**config.mk**
```make
export PLATFORM = asap7
export DESIGN_NAME = elevator_scheduler_flat
export DESIGN_NICKNAME = d
export VERILOG_FILES = /design/src/rtl/elevator_pkg.sv /design/src/rtl/elevator_scheduler_if.sv /design/src/rtl/elev_look_picker.sv /design/src/rtl/elevator_scheduler.sv /design/src/flat_wrapper.sv
export SDC_FILE = /design/constraint.sdc
export NUM_CORES = 1
export LEC_CHECK = 0
export BUFFER_PORTS_ARGS = -buffer_cell BUFx4_ASAP7_75t_R
export CAP_MARGIN = 15
export CELL_PAD_IN_SITES_DETAIL_PLACEMENT = 1
export CELL_PAD_IN_SITES_GLOBAL_PLACEMENT = 2
export CORE_MARGIN = 1
export CORE_UTILIZATION = 38
export CORNER = WC
export CTS_BUF_LIST = BUFx4_ASAP7_75t_R
export CTS_CLUSTER_DIAMETER = 10
export DETAILED_ROUTE_END_ITERATION = 7
export PLACE_DENSITY_LB_ADDON = 0.25
export REMOVE_ABC_BUFFERS = 1
export SLEW_MARGIN = 15
export SYNTH_ARGS = -nofsm -noshare
export SYNTH_HDL_FRONTEND = slang
export SYNTH_SLANG_ARGS = --single-unit
```
**constraint.sdc**
```tcl
# times in ps, capacitances in fF
create_clock -name clk -period 940 [get_ports clk]
set_clock_uncertainty 10 [all_clocks]
set_input_delay 47 -clock clk [delete_from_list [all_inputs] [get_ports clk]]
set_output_delay 47 -clock clk [all_outputs]
set_load 2 [all_outputs]
```
**src/rtl/elevator_pkg.sv**
```systemverilog
// Shared types and helpers for the lift call scheduler and its LOOK target picker.
package elevator_pkg;

  typedef enum logic [1:0] {
    IDLE,
    ISSUE,
    WAIT_ARRIVE,
    HOME
  } state_e;

  localparam int unsigned MAX_FLOORS = 16;

  function automatic logic [MAX_FLOORS-1:0] onehot_floor(input logic [3:0] floor);
    onehot_floor        = '0;
    onehot_floor[floor] = 1'b1;
  endfunction

  // Positions reported beyond the top served floor are treated as the top floor.
  function automatic int unsigned sat_floor(input int unsigned floor, input int unsigned n_floors);
    return (floor >= n_floors) ? n_floors - 1 : floor;
  endfunction

endpackage

```
**src/rtl/elevator_scheduler_if.sv**
```systemverilog
// Target offer / arrival link between the call scheduler (master) and the car controller (slave).
interface elevator_scheduler_if #(
  parameter int unsigned N_FLOORS = 4
);
  localparam int unsigned FW = $clog2(N_FLOORS);

  logic          tgt_valid;
  logic [FW-1:0] tgt_floor;
  logic          tgt_ready;
  logic          arrive;

  modport master (output tgt_valid, tgt_floor, input tgt_ready, arrive);
  modport slave  (input tgt_valid, tgt_floor, output tgt_ready, arrive);
endinterface

```
**src/rtl/elev_look_picker.sv**
```systemverilog
// Combinational LOOK target selection: current floor first, then nearest ahead, else nearest behind with a flip.
module elev_look_picker
  import elevator_pkg::*;
#(
  parameter int unsigned N_FLOORS = 4,
  localparam int unsigned FW = $clog2(N_FLOORS)
) (
  input  logic [N_FLOORS-1:0] pending,
  input  logic [FW-1:0]       cur_floor,
  input  logic                sweep_up,
  output logic                found,
  output logic [FW-1:0]       floor,
  output logic                flip
);

  logic [FW-1:0] cur_sat;
  logic [FW-1:0] above;
  logic [FW-1:0] below;
  logic          cur_hit;
  logic          has_above;
  logic          has_below;

  always_comb begin
    cur_sat   = FW'(sat_floor(32'(cur_floor), N_FLOORS));
    cur_hit   = 1'b0;
    has_above = 1'b0;
    has_below = 1'b0;
    above     = '0;
    below     = '0;
    // Ascending scan: first hit above is the nearest above, last hit below is the nearest below.
    for (int unsigned i = 0; i < N_FLOORS; i++) begin
      if (pending[i]) begin
        if (i == 32'(cur_sat)) begin
          cur_hit = 1'b1;
        end else if (i > 32'(cur_sat)) begin
          if (!has_above) begin
            has_above = 1'b1;
            above     = FW'(i);
          end
        end else begin
          has_below = 1'b1;
          below     = FW'(i);
        end
      end
    end

    found = |pending;
    floor = cur_sat;
    flip  = 1'b0;
    if (!cur_hit) begin
      if (sweep_up) begin
        if (has_above) begin
          floor = above;
        end else if (has_below) begin
          floor = below;
          flip  = 1'b1;
        end
      end else begin
        if (has_below) begin
          floor = below;
        end else if (has_above) begin
          floor = above;
          flip  = 1'b1;
        end
      end
    end
  end

endmodule

```
**src/rtl/elevator_scheduler.sv**
```systemverilog
// Lift call scheduler: latches calls, issues LOOK-ordered targets over a valid/ready link.
// Optional idle parking at HOME_FLOOR when built with ELEV_HOME_EN defined.
module elevator_scheduler
  import elevator_pkg::*;
#(
  parameter int unsigned N_FLOORS   = 4,
  parameter int unsigned HOME_FLOOR = 0,
  parameter int unsigned HOME_DELAY = 64,
  localparam int unsigned FW = $clog2(N_FLOORS)
) (
  input  logic                 clk,
  input  logic                 rst_n,
  input  logic [N_FLOORS-1:0]  call_req,
  input  logic [FW-1:0]        cur_floor,
  elevator_scheduler_if.master tgt,
  output logic [N_FLOORS-1:0]  pending,
  output logic                 sweep_up,
  output logic                 busy
);

  if (N_FLOORS < 2 || N_FLOORS > MAX_FLOORS || HOME_DELAY < 1 || HOME_FLOOR >= N_FLOORS) begin : g_cfg_check
    $error("elevator_scheduler: unsupported parameter set");
  end

  state_e              state_q, state_d;
  logic [N_FLOORS-1:0] pending_q, pending_d;
  logic [N_FLOORS-1:0] clr;
  logic                tgt_valid_q, tgt_valid_d;
  logic [FW-1:0]       tgt_floor_q, tgt_floor_d;
  logic                sweep_up_q, sweep_up_d;

  logic                pick_found;
  logic [FW-1:0]       pick_floor;
  logic                pick_flip;

  elev_look_picker #(
    .N_FLOORS (N_FLOORS)
  ) u_picker (
    .pending   (pending_q),
    .cur_floor (cur_floor),
    .sweep_up  (sweep_up_q),
    .found     (pick_found),
    .floor     (pick_floor),
    .flip      (pick_flip)
  );

`ifdef ELEV_HOME_EN
  localparam int unsigned CW = $clog2(HOME_DELAY + 1);

  logic [CW-1:0] home_cnt_q, home_cnt_d;
  logic          home_trip_q, home_trip_d;
  logic          home_run;
  logic [FW-1:0] cur_sat;

  assign cur_sat    = FW'(sat_floor(32'(cur_floor), N_FLOORS));
  assign home_run   = (state_q == IDLE) && (pending_q == '0) && (call_req == '0)
                      && (cur_sat != FW'(HOME_FLOOR));
  assign home_cnt_d = home_run ? home_cnt_q + CW'(1) : '0;
  // Marks the outstanding trip as a parking move so its arrive clears no call.
  assign home_trip_d = (state_d == HOME) ? 1'b1
                     : (state_q == WAIT_ARRIVE && tgt.arrive) ? 1'b0
                     : home_trip_q;

  always_ff @(posedge clk or negedge rst_n) begin
    if (!rst_n) begin
      home_cnt_q  <= '0;
      home_trip_q <= 1'b0;
    end else begin
      home_cnt_q  <= home_cnt_d;
      home_trip_q <= home_trip_d;
    end
  end
`endif

  always_comb begin
    state_d     = state_q;
    tgt_valid_d = tgt_valid_q;
    tgt_floor_d = tgt_floor_q;
    sweep_up_d  = sweep_up_q;
    clr         = '0;
    case (state_q)
      IDLE: begin
        if (pick_found) begin
          state_d     = ISSUE;
          tgt_valid_d = 1'b1;
          tgt_floor_d = pick_floor;
          if (pick_flip) sweep_up_d = ~sweep_up_q;
        end
`ifdef ELEV_HOME_EN
        else if (home_run && home_cnt_q == CW'(HOME_DELAY - 1)) begin
          state_d     = HOME;
          tgt_valid_d = 1'b1;
          tgt_floor_d = FW'(HOME_FLOOR);
        end
`endif
      end
      ISSUE, HOME: begin
        if (tgt.tgt_ready) begin
          state_d     = WAIT_ARRIVE;
          tgt_valid_d = 1'b0;
        end
      end
      WAIT_ARRIVE: begin
        if (tgt.arrive) begin
          state_d = IDLE;
`ifdef ELEV_HOME_EN
          if (!home_trip_q)
`endif
          clr = N_FLOORS'(onehot_floor(4'(tgt_floor_q)));
        end
      end
      default: state_d = IDLE;
    endcase
    pending_d = (pending_q | call_req) & ~clr;
  end

  always_ff @(posedge clk or negedge rst_n) begin
    if (!rst_n) begin
      state_q     <= IDLE;
      pending_q   <= '0;
      tgt_valid_q <= 1'b0;
      tgt_floor_q <= '0;
      sweep_up_q  <= 1'b1;
    end else begin
      state_q     <= state_d;
      pending_q   <= pending_d;
      tgt_valid_q <= tgt_valid_d;
      tgt_floor_q <= tgt_floor_d;
      sweep_up_q  <= sweep_up_d;
    end
  end

  assign tgt.tgt_valid = tgt_valid_q;
  assign tgt.tgt_floor = tgt_floor_q;
  assign pending       = pending_q;
  assign sweep_up      = sweep_up_q;
  assign busy          = (state_q != IDLE);

endmodule

```
**src/flat_wrapper.sv**
```systemverilog
// flat-port wrapper written by rule: the top's interface ports become plain ports
module elevator_scheduler_flat import elevator_pkg::*;
#(
  parameter int unsigned N_FLOORS   = 4,
  parameter int unsigned HOME_FLOOR = 0,
  parameter int unsigned HOME_DELAY = 64,
  localparam int unsigned FW = $clog2(N_FLOORS)
)
  (clk, rst_n, call_req, cur_floor, pending, sweep_up, busy, tgt_tgt_valid, tgt_tgt_floor, tgt_tgt_ready, tgt_arrive);
  elevator_scheduler_if #(.N_FLOORS(N_FLOORS)) tgt_i ();
  input  logic clk;
  input  logic rst_n;
  input  logic [N_FLOORS-1:0] call_req;
  input  logic [FW-1:0] cur_floor;
  output logic [N_FLOORS-1:0] pending;
  output logic sweep_up;
  output logic busy;
  output wire logic [$bits(tgt_i.tgt_valid)-1:0] tgt_tgt_valid;
  output wire logic [$bits(tgt_i.tgt_floor)-1:0] tgt_tgt_floor;
  input wire logic [$bits(tgt_i.tgt_ready)-1:0] tgt_tgt_ready;
  input wire logic [$bits(tgt_i.arrive)-1:0] tgt_arrive;
  assign tgt_tgt_valid = tgt_i.tgt_valid;
  assign tgt_tgt_floor = tgt_i.tgt_floor;
  assign tgt_i.tgt_ready = tgt_tgt_ready;
  assign tgt_i.arrive = tgt_arrive;
  elevator_scheduler #(.N_FLOORS(N_FLOORS), .HOME_FLOOR(HOME_FLOOR), .HOME_DELAY(HOME_DELAY)) u_core (.clk(clk), .rst_n(rst_n), .call_req(call_req), .cur_floor(cur_floor), .tgt(tgt_i), .pending(pending), .sweep_up(sweep_up), .busy(busy));
endmodule
```
==> results.md, run 1 <==
- Data required time of the critical path: 967 ps
- Clock Sinks: 10
- I/O Buffers: 18
- Detailed-route vias per instance: 5.76
- Pre-antenna DRT Iters: 2
- Total of fill cells in the finished design: 213
- First-iteration detailed-routing DRC count: 20
- Last weighted congestion value of the routability-driven placer: 0.481
- Via Count: 853
- Initial Util: 40.0%
- Maximum cell stage delay along the critical path: 123 ps
- Run status: finished, final reports clean
- Hold violation total from the final report: 0
- Finished layout cell area: 14.1 um^2
- Max-slew headroom at the worst pin: 66.9%
- Root buffer cell: BUFx4
- Highest Clock Rate: 2.68 GHz
- Slowest stage cell on the critical path: DFFASRHQNx1
- Maximum number of pins on one net before global-route repair: 12
- Number of nets in the final layout: 122
- Final number of setup-violating endpoints: 0
- Area growth, synth to finish: 30.2%
- Setup Total Neg Slack: 0 ps
- Ports: 19
- Crit-path cells: OA211x2 -> NOR3x1 -> OA31x2 -> OA22x2
- Warnings from Yosys: 1
- Total congestion overflow: 0
- Buffering stage count on the worst path with inverters included: 0
- Total CTS buffers: 3
- IR drop worst, VDD: 2.07 mV
- Number of global-route vias before repair: 886
- Final routed wire length divided by cell count: 1.59 um
- Synthesized netlist cell count: 81
- HPWL after detailed placement: 190 um
- Count of antenna diodes in the layout: 0
- Register area share after synthesis: 34.9%
- Critical Setup Path Class: flop to flop
- Leading cell type in the layout, fill and taps excluded: BUFx4
- Minimum hold slack: 9.75 ps
- Worst-path clk slew: 22 ps
- Number of buffers on the longest clock path: 2
- Wire length of the first global-routing pass: 389 um
- Maximum net fanout on the critical path: 6
- Unrepaired setup endpoints after global routing: no
- Overall die area: 54.0 um^2
- Commonest cells after routing, fill and taps aside: BUFx4, INVx1, DFFASRHQNx1, TIEHIx1
- Clock latency on the worst-skew pair: 67 ps
- Post-route DRC violation count: 0
- Largest delay contributor family on the critical path: compound AO/OA/AOI/OAI gates
- DRT Wirelength: 235 um
- Crit path arrival time: 401 ps
- Max-slew violation total from the final report: 0
- Shortest period the worst path allows: 373 ps
- Placement Cell Area: 13.6 um^2
- Horizontal die dimension: 7.35 um
- Number of nets still failing antenna checks after routing: 0
- DIE HEIGHT: 7.35 um
- Type of destination of the critical path: flop
- Actual transition at the worst max-transition pin: 106 ps
- Total of max-cap violations: 0
- Pwr per Cell Area: 4040 nW/um^2
- CTS tree: built
- R2R setup slack: 567 ps
- Path class of the lowest-slack min-delay path: input pin to flop
- Share of the clock period used by the worst path: 39.7%
- Core Rows: 19
- Fraction of registers with async set or reset after synthesis: 100%
- Fraction of final layout cells sized beyond drive strength 1: 41.8%
- Static leakage power: 135 nW
- Number of distinct library cells after synthesis: 24
- Combined area of all synthesized cells: 10.9 um^2
- Number of gates resized after cts: 0
- Post-Route Utilization: 52.1%
- Flop and latch count out of synthesis: 10
- Syn Area/Cell: 0.134 um^2
- Type of element launching the critical path: flop
- Placeable Area: 27.1 um^2
- All-layer global routing usage: 5.89%
- H-tree level count: 1
- Main synth FF type: DFFASRHQNx1
-- per-layer routing --
| layer | track usage [%] | vias to the layer above | wire, um |
|---|---|---|---|
| M1 | - | 333 | - |
| M5 | 1.56 | 0 | 9 |
| M3 | 12.6 | 44 | 120 |
| M2 | 11.5 | 464 | 87 |
| M6 | 0 | 0 | 0 |
| M7 | 0 | - | 0 |
| M4 | 2.98 | 12 | 17 |
-- flip-flops by register name, indices dropped and copies added, names as in the netlist --
register              count
u_core.tgt.tgt_floor      2
u_core.sweep_up           1
u_core.pending            4
u_core.state_q            2
u_core.tgt.tgt_valid      1
-- timing repair --
action	in CTS	in global routing
hold buffers	3	0
setup buffers	0	0
endpoints found under the hold margin	11	0
-- stage by stage --
| step | cells | setup slack, ps | power (W) |
|---|---|---|---|
| finish | 148 | 567 | 0.0000572 |
| global route | 148 | 556 | 0.0000594 |
| CTS | 148 | 567 | 0.0000576 |
| detailed placement | 142 | 570 | 0.0000499 |
| global placement | 142 | 574 | 0.0000497 |
| floorplan | 86 | 583 | 0.0000401 |
-- Yosys cell counts, types with 2 or more instances --
| cell | number | area (um^2) |
|---|---|---|
| AO21x1 | 8 | 0.700 |
| AND3x1 | 2 | 0.175 |
| NOR2x1 | 3 | 0.262 |
| OA21x2 | 8 | 0.816 |
| NAND2x1 | 3 | 0.262 |
| OAI21x1 | 2 | 0.233 |
| OR3x1 | 4 | 0.350 |
| BUFx6f | 4 | 0.583 |
| AOI22x1 | 2 | 0.292 |
| AO221x1 | 3 | 0.437 |
| OA31x2 | 3 | 0.656 |
| OA22x2 | 2 | 0.292 |
| DFFASRHQNx1 | 10 | 3.79 |
| OA211x2 | 3 | 0.350 |
| INVx2 | 5 | 0.292 |
| INVx1 | 11 | 0.481 |
-- final cells by class --
type / count / area, um^2 / share of cell area (%)
repair buffers: 21 / 2.06 / 14.5
well taps: 38 / 1.11 / 7.84
multi-input cells: 50 / 5.67 / 40.1
flip-flops and latches: 10 / 3.79 / 26.8
clock buffers: 3 / 0.306 / 2.16
inverters: 16 / 0.773 / 5.46
tie cells: 10 / 0.437 / 3.09
-- final timing paths --
kind                                   start                 endpoint  cells past startpoint
setup / recovery           u_core.pending[1]  u_core.tgt.tgt_floor[1]                      4
hold / removal                   call_req[0]        u_core.pending[0]                      3
setup reg to reg           u_core.pending[1]  u_core.tgt.tgt_floor[1]                      4
hold reg to reg            u_core.state_q[0]        u_core.state_q[0]                      1
max in group asynchronous              rst_n          u_core.sweep_up                      3
min in group asynchronous              rst_n        u_core.pending[2]                      3
-- cell families (layout without fill, tap and decap cells) --
family / after synthesis / in the layout / share of synthesized area, %
compound gates: 34 / 34 / 38.4
buf+inv: 20 / 40 / 12.5
simple gates: 16 / 16 / 13.8
flops: 10 / 10 / 34.9
other cells: 1 / 10 / 0.403
-- power by group --
| group | leakage [nW] | internal (W) | switching [W] |
|---|---|---|---|
| Sequential | 28.1 | 0.0000158 | 0.00000468 |
| Combinational | 102 | 0.0000150 | 0.0000140 |
| Clock | 4.95 | 0.00000447 | 0.00000309 |
| Total | 135 | 0.0000353 | 0.0000217 |
-- worst reg2reg max path, delay by kind of cell, from the launching register on --
| kind | cells | stage delay (ps) |
|---|---|---|
| compound gates | 3 | 174 |
| flops | 1 | 123 |
| simple gates | 1 | 36 |
No activity file was read; power rests on OpenSTA's default activity.
==> run 2, diff against run 1 <==
--- a/config.mk
+++ b/config.mk
@@ -10,7 +10,7 @@
 export CELL_PAD_IN_SITES_DETAIL_PLACEMENT = 1
 export CELL_PAD_IN_SITES_GLOBAL_PLACEMENT = 2
 export CORE_MARGIN = 1
-export CORE_UTILIZATION = 38
+export CORE_UTILIZATION = 36
 export CORNER = WC
 export CTS_BUF_LIST = BUFx4_ASAP7_75t_R
 export CTS_CLUSTER_DIAMETER = 10
==> constraint.sdc (replaced) <==
# times in ps, capacitances in fF
create_clock -name clk -period 370 [get_ports clk]
set_clock_uncertainty 10 [all_clocks]
set_input_delay 18.5 -clock clk [delete_from_list [all_inputs] [get_ports clk]]
set_output_delay 18.5 -clock clk [all_outputs]
set_load 2 [all_outputs]
==> run 2 against run 1 <==
  * Non-clock buffer count increased by 15
  * Via count increased by 5.3%
  * Critical path depth unchanged
  * Cell count increased by 11%
  * Clock-buffer cell count unchanged
  * Wire length increased by 2.1%
  * Utilization decreased by 0.16 points
  * Critical path type unchanged
==> results.md, run 2 (synthesized netlist as in run 1, its figures left out) <==
- First-iteration detailed-routing DRC count: 25 (+25%)
- Total congestion overflow: 0 (unchanged)
- Fraction of final layout cells sized beyond drive strength 1: 48.8% (+7.0 points)
- Pwr per Cell Area: 9930 nW/um^2 (+150%)
- Wire length of the first global-routing pass: 393 um (+1.0%)
- Initial Util: 36.9% (-3.1 points)
- Pre-antenna DRT Iters: 3 (+1)
- Critical Setup Path Class: flop to flop
- Root buffer cell: BUFx4
- Last weighted congestion value of the routability-driven placer: 0.476 (-1.1%)
- Max-slew headroom at the worst pin: 71.8% (+5.0 points)
- Total of fill cells in the finished design: 220 (+3.3%)
- Portion of total power attributed to the clock network: 12.6% (-0.6 points)
- Highest Clock Rate: 2.76 GHz (+3.1%)
- Relative contribution of sequential cells to total power: 33.7% (-2.2 points)
- Hold Path Cell Cnt: 4 (+1)
- Number of buffers on the longest clock path: 2 (unchanged)
- Total CTS buffers: 3 (unchanged)
- Worst-path clk slew: 21 ps (about the same)
- Core Rows: 20 (+1)
- Count of antenna diodes in the layout: 0 (unchanged)
- Setup Total Neg Slack: 0 ps (unchanged)
- H-tree level count: 1 (unchanged)
- Combinational cell fraction of total power: 53.7% (+2.9 points)
- Leading cell type in the layout, fill and taps excluded: BUFx4
- All-layer global routing usage: 5.31% (-0.57 points)
- Placement Cell Area: 14.0 um^2 (+2.6%)
- R2R setup slack: 8 ps (-559 ps)
- Post-route DRC violation count: 0 (unchanged)
- Detailed-route vias per instance: 5.44 (-5.6%)
- Total chip power: 0.000152 W (+170%)
- Number of global-route vias before repair: 879 (-0.79%)
- Switching component of the power: 0.0000573 W (+160%)
- Via Count: 898 (+5.3%)
- Reg area: 3.79 um^2 (unchanged)
- Actual transition at the worst max-transition pin: 90.1 ps (-15.9 ps)
- Internal power: 0.0000945 W (+170%)
- Switching portion of total power: 37.7% (-0.28 points)
- DRT Wirelength: 240 um (+2.1%)
- Max-slew violation total from the final report: 0 (unchanged)
- Number of cells traversed by the worst register-to-register path: 4 (unchanged)
- Number of flip-flops in the largest register: 4 (unchanged)
- Post-Route Utilization: 51.9% (-0.16 points)
- Reg2reg start: u_core.pending[1]
- Clock latency on the worst-skew pair: 67 ps (about the same)
- Total of max-cap violations: 0 (unchanged)
- Overall die area: 56.1 um^2 (+4.0%)
- I/O Buffers: 18 (unchanged)
- Commonest cells after routing, fill and taps aside: BUFx4, BUFx2, INVx1
- HPWL after detailed placement: 189 um (-0.79%)
- Minimum hold slack: 6.69 ps (-3.06 ps)
- Static leakage power: 157 nW (+16%)
- Maximum number of pins on one net before global-route repair: 12 (unchanged)
- Type of element launching the critical path: flop
- Run status: finished, final reports clean
- Placeable Area: 29.5 um^2 (+8.5%)
- Finished layout cell area: 15.3 um^2 (+8.1%)
- Ports: 19 (unchanged)
- Launch instance of the worst min-delay path: call_req[1]
- Type of destination of the critical path: flop
- Crit path arrival time: 391 ps (-10 ps)
- Share of the clock period used by the worst path: 97.8% (+58 points)
- Path class of the lowest-slack min-delay path: input pin to flop
- DIE HEIGHT: 7.49 um (+2.0%)
- Shortest period the worst path allows: 362 ps (-11.3 ps)
- Number of nets still failing antenna checks after routing: 0 (unchanged)
- IR drop worst, VDD: 4.63 mV (+120%)
- Maximum net fanout on the critical path: 6 (unchanged)
- Multi-input logic area: 5.67 um^2 (unchanged)
- Horizontal die dimension: 7.49 um (+2.0%)
- Final number of setup-violating endpoints: 0 (unchanged)
- Hold Path Sink: u_core.pending[1]
- R2r endpoint: u_core.tgt.tgt_floor[1]
- Hold violation total from the final report: 0 (unchanged)
- Number of nets in the final layout: 137 (+12%)
- Clock Sinks: 10 (unchanged)
- Area growth, synth to finish: 40.8%
- Data required time of the critical path: 399 ps (-569 ps)
- CTS tree: built
- Final routed wire length divided by cell count: 1.45 um (-8.4%)
## run 2: cell types whose count changed in the layout (fill, tap and decap cells not counted)
cell   change
BUFx2     +15
## run 2: final cells by class
cell class / count / share of cell area, %
tap: 40 / 7.63
tie: 10 / 2.86
multi-input combinational: 50 / 37.1
inverter: 16 / 5.05
sequential: 10 / 24.8
timing repair buffer: 36 / 20.6
clock buffer: 3 / 2.00
## run 2: per-layer routing
| layer | wire length, um | GRT usage, % |
|---|---|---|
| M2 | 93 | 11.1 |
| M3 | 119 | 10.6 |
| M4 | 19 | 3.05 |
| M5 | 8 | 1.26 |
| M6 | 0 | 0 |
| M7 | 0 | 0 |
## run 2: worst max-delay path: stages, from the launching register on
cell	delay, ps
DFFASRHQNx1	121
OA211x2	90
NOR3x1	35
OA31x2	46
OA22x2	31
## run 2: how the worst max path moves through the flow
stage	startpoint	end	slack [ps]	depth (start not counted)
after floorplan	u_core.pending[1]	u_core.tgt.tgt_floor[1]	13	4
after global placement	u_core.pending[1]	u_core.tgt.tgt_floor[1]	2	4
after detailed placement	u_core.pending[1]	u_core.tgt.tgt_floor[1]	2	4
after CTS	u_core.pending[1]	u_core.tgt.tgt_floor[1]	1	4
after global routing	u_core.pending[1]	u_core.tgt.tgt_floor[0]	-0.5	5
final	u_core.pending[1]	u_core.tgt.tgt_floor[1]	8	4
## run 2: per-stage QoR
stage	setup WS (ps)	cells
floorplan	12.8	86
global placement	2.29	148
detailed placement	2.31	148
CTS	1.03	161
global route	-0.492	165
finish	8.16	165
## run 2: what timing repair did
action	CTS	global route
setup endpoints to repair	0	2
gates resized for setup	0	0
setup buffers	0	4
hold buffers	10	0
endpoints found under the hold margin	17	0
## run 2: power by group through the flow
stage	logic (W)	registers, W	clock network (W)
floorplan	0.0000510	0.0000506	0
global placement	0.0000780	0.0000518	0
detailed placement	0.0000785	0.0000518	0
CTS	0.0000803	0.0000514	0.0000195
global route	0.0000858	0.0000522	0.0000203
finish	0.0000816	0.0000511	0.0000192
==> run 3, diff against run 2 <==
--- a/config.mk
+++ b/config.mk
@@ -10,14 +10,16 @@
 export CELL_PAD_IN_SITES_DETAIL_PLACEMENT = 1
 export CELL_PAD_IN_SITES_GLOBAL_PLACEMENT = 2
 export CORE_MARGIN = 1
-export CORE_UTILIZATION = 36
+export CORE_UTILIZATION = 35
 export CORNER = WC
 export CTS_BUF_LIST = BUFx4_ASAP7_75t_R
 export CTS_CLUSTER_DIAMETER = 10
 export DETAILED_ROUTE_END_ITERATION = 7
-export PLACE_DENSITY_LB_ADDON = 0.25
+export PLACE_DENSITY = 0.87
 export REMOVE_ABC_BUFFERS = 1
-export SLEW_MARGIN = 15
+export SLEW_MARGIN = 20
 export SYNTH_ARGS = -nofsm -noshare
 export SYNTH_HDL_FRONTEND = slang
+export SYNTH_HIERARCHICAL = 1
+export SYNTH_MINIMUM_KEEP_SIZE = 0
 export SYNTH_SLANG_ARGS = --single-unit
==> run 3 against run 2 <==
  * The flow now finishes with violations (setup timing)
  * Register-to-register slack got worse by 44 ps
  * Fmax is 11% lower
  * Clock power about the same
  * Combinational power up 21%
  * Wire length up 11%
  * Flip-flop and latch count stayed put
  * Total power up 12%
  * Die area rose by 6.3%
  * Non-clock buffer count grew 4
  * Global-route usage rose by 0.40 points
  * Sequential share of layout area down 1.1 points
  * Setup slack got worse by 44 ps
  * Highest routed layer unchanged
==> results.md, run 3 <==
- Total of max-cap violations: 0 (unchanged)
- Failing checks: setup timing
- M2 routed wirelength after detailed routing: 96 um (+3.2%)
- DP Cell Count: 166 (+12%)
- Final routed wire length divided by cell count: 1.49 um (+2.5%)
- Slowest stage cell on the critical path: DFFASRHQNx1
- Buffering stage count on the worst path with inverters included: 2 (+2)
- Syn Area/Cell: 0.123 um^2 (-8.0%)
- First-iteration detailed-routing DRC count: 48 (+92%)
- DIE HEIGHT: 7.73 um (+3.1%)
- Non-filler instance count after layout: 179 (+8.5%)
- Switching portion of total power: 38.8% (+1.0 points)
- Horizontal die dimension: 7.73 um (+3.1%)
- Detailed-route vias per instance: 5.65 (+3.9%)
- Maximum net fanout on the critical path: 7 (+1)
- Leading cell type in the layout, fill and taps excluded: BUFx4
- Fraction of final layout cells sized beyond drive strength 1: 46.8% (-2.0 points)
- Ports: 19 (unchanged)
- Commonest cells after routing, fill and taps aside: BUFx4, BUFx2, INVx1
- Unrepaired setup endpoints after global routing: yes
- Post-route DRC violation count: 0 (unchanged)
- Fraction of post-synthesis cell area in the top cell type by area: 33.0% (-1.9 points)
- Run status: finished with violations
- Combined area of all synthesized cells: 11.5 um^2 (+5.6%)
- Main synth FF type: DFFASRHQNx1
- Synthesized netlist cell count: 93 (+15%)
- Share of the clock period used by the worst path: 110% (+12 points)
- IR drop worst, VDD: 5.90 mV (+27%)
- Area growth, synth to finish: 39.8%
- Number of flip-flops in the largest register: 4 (unchanged)
- Worst setup margin: -36.3 ps (-44.5 ps)
- Actual transition at the worst max-transition pin: 90.7 ps (+0.591 ps)
- Cell types occupying the most area after synthesis: DFFASRHQNx1, AO21x1, INVx1, OA21x2, AO32x1
- Total congestion overflow: 0 (unchanged)
- Worst-path clk slew: 22 ps (+2 ps)
- Static leakage power: 168 nW (+7.3%)
- Fraction of registers with async set or reset after synthesis: 100% (unchanged)
- Path class of the lowest-slack min-delay path: input pin to flop
- Pre-antenna DRT Iters: 3 (unchanged)
- Portion of total power attributed to the clock network: 11.4% (-1.2 points)
- Root buffer cell: BUFx4
- Leading cell type by number of instances after synthesis: INVx1
- Count of antenna diodes in the layout: 0 (unchanged)
- Shortest period the worst path allows: 406 ps (+44.5 ps)
- Clock latency on the worst-skew pair: 67 ps (about the same)
- Initial Util: 37.5% (+0.59 points)
- Placeable Area: 30.6 um^2 (+4.0%)
- I/O Buffers: 18 (unchanged)
- Via Count: 1012 (+13%)
- Post-Route Utilization: 52.4% (+0.45 points)
- Maximum cell stage delay along the critical path: 93 ps (-28 ps)
- Final number of setup-violating endpoints: 5 (+5)
- Most frequent cells after synthesis: INVx1, AO21x1, DFFASRHQNx1, OA21x2
- Type of element launching the critical path: flop
- Number of global-route vias before repair: 982 (+12%)
- Number of distinct library cells after synthesis: 29 (+21%)
- Largest delay contributor family on the critical path: compound AO/OA/AOI/OAI gates
- Crit path arrival time: 431 ps (+41 ps)
- Maximum number of pins on one net before global-route repair: 13 (+1)
- Crit-path cells: INVx2 -> OR3x1 -> AO32x1 -> INVx1 -> AO21x1 -> AOI211x1 -> NAND2x2 -> XNOR2x1
- Number of nets in the final layout: 151 (+10%)
- Max-slew headroom at the worst pin: 71.6% (-0.18 points)
- Critical Setup Path Class: flop to flop
- Core Rows: 20 (unchanged)
- Number of buffers on the longest clock path: 2 (unchanged)
- Clock Sinks: 10 (unchanged)
- Register area share after synthesis: 33.0% (-1.9 points)
- Max-slew violation total from the final report: 0 (unchanged)
- Placement Cell Area: 14.9 um^2 (+6.6%)
- Data required time of the critical path: 395 ps (-4 ps)
- All-layer global routing usage: 5.72% (+0.40 points)
- Pwr per Cell Area: 10600 nW/um^2 (+6.5%)
- Combinational cell fraction of total power: 58.1% (+4.4 points)
- Number of nets still failing antenna checks after routing: 0 (unchanged)
- Relative contribution of sequential cells to total power: 30.5% (-3.2 points)
- CTS tree: built
- Top metal layer carrying routed signals: M5
- Hold violation total from the final report: 0 (unchanged)
- Total CTS buffers: 3 (unchanged)
- Amount of wire on M4 after detailed routing: 15 um (-21%)
- Most area-hungry cell type in the Yosys netlist: DFFASRHQNx1
- Last weighted congestion value of the routability-driven placer: 0.489 (+2.9%)
- M3 wire length: 139 um (+17%)
- HPWL after detailed placement: 207 um (+9.8%)
- Switching component of the power: 0.0000658 W (+15%)
- Highest Clock Rate: 2.46 GHz (-11%)
- Type of destination of the critical path: flop
- DRT Wirelength: 267 um (+11%)
- Flop and latch count out of synthesis: 10 (unchanged)
- Warnings from Yosys: 34 (+33)
- Finished layout cell area: 16.0 um^2 (+4.9%)
- Wire length of the first global-routing pass: 435 um (+11%)
- Overall die area: 59.7 um^2 (+6.3%)
- H-tree level count: 1 (unchanged)
- Internal power: 0.000104 W (+9.9%)
[run 3: layout make-up]
class	count	area (um^2)
Clock buffer	3	0.306
Fill cell	238	14.6
Inverter	22	1.09
Multi-Input combinational cell	54	5.73
Sequential cell	10	3.79
Tap cell	40	1.17
Tie cell	10	0.437
Timing Repair Buffer	40	3.51
[run 3: power by group through the flow]
stage	Clock (W)	Sequential [W]	Combinational [W]
final	0.0000194	0.0000517	0.0000987
after global routing	0.0000206	0.0000526	0.000103
after floorplan	0	0.0000505	0.0000615
after global placement	0	0.0000514	0.0000949
after detailed placement	0	0.0000518	0.0000958
after CTS	0.0000193	0.0000518	0.0000979
[run 3: stage by stage]
| step | hold WS [ps] | total power [W] | worst slack [ps] | setup TNS [ps] |
|---|---|---|---|---|
| after floorplan | -34.3 | 0.000112 | -64.0 | -158 |
| after global placement | 15.6 | 0.000146 | -42.3 | -125 |
| after detailed placement | 15.3 | 0.000148 | -51.9 | -154 |
| after CTS | 7.72 | 0.000169 | -34.4 | -77.4 |
| after global routing | 8.81 | 0.000177 | -45.9 | -116 |
| final | 8.08 | 0.000170 | -36.3 | -78.9 |
[run 3: per-layer routing]
metal / up-vias / global-route usage (%)
M1: 395 / -
M2: 543 / 11.4
M3: 55 / 12.6
M4: 19 / 2.03
M5: 0 / 1.65
M6: 0 / 0
M7: - / 0
[run 3: cell families (layout without fill, tap and decap cells)]
family | after synthesis | in the layout | synth area share, %
AOI/OAI and AO/OA | 32 | 32 | 29.9
xor gates and xnor gates | 1 | 1 | 1.52
other | 1 | 10 | 0.381
DFF | 10 | 10 | 33.0
and+or+nand+nor | 21 | 21 | 18.6
buffers and inverters | 28 | 65 | 16.6
[run 3: path summary, 6_finish.rpt]
kind / startpoint / to / slack, ps / cells after the start
worst min register to register: u_core/tgt.tgt_valid / u_core/tgt.tgt_valid / 95 / 2
max in group asynchronous: rst_n / u_core/sweep_up / 280 / 4
worst min-delay path: call_req[0] / u_core/pending[0] / 8 / 4
min in group asynchronous: rst_n / u_core/pending[3] / 19 / 4
worst max-delay path: u_core/pending[1] / u_core/sweep_up / -36 / 8
worst max register to register: u_core/pending[1] / u_core/sweep_up / -36 / 8
[run 3: timing repair]
| item | 4_1_cts | 5_1_grt |
|---|---|---|
| resized for setup | 5 | 2 |
| setup endpoints to repair | 5 | 5 |
| endpoints found under the hold margin | 17 | 0 |
| hold buffers | 9 | 0 |
| setup buffers | 0 | 1 |
| pin swaps | 9 | 0 |
[run 3: worst min-delay path: stages]
cell and delay [ps]:
BUFx2 23, BUFx4 37, INVx1 13, AOI22x1 15
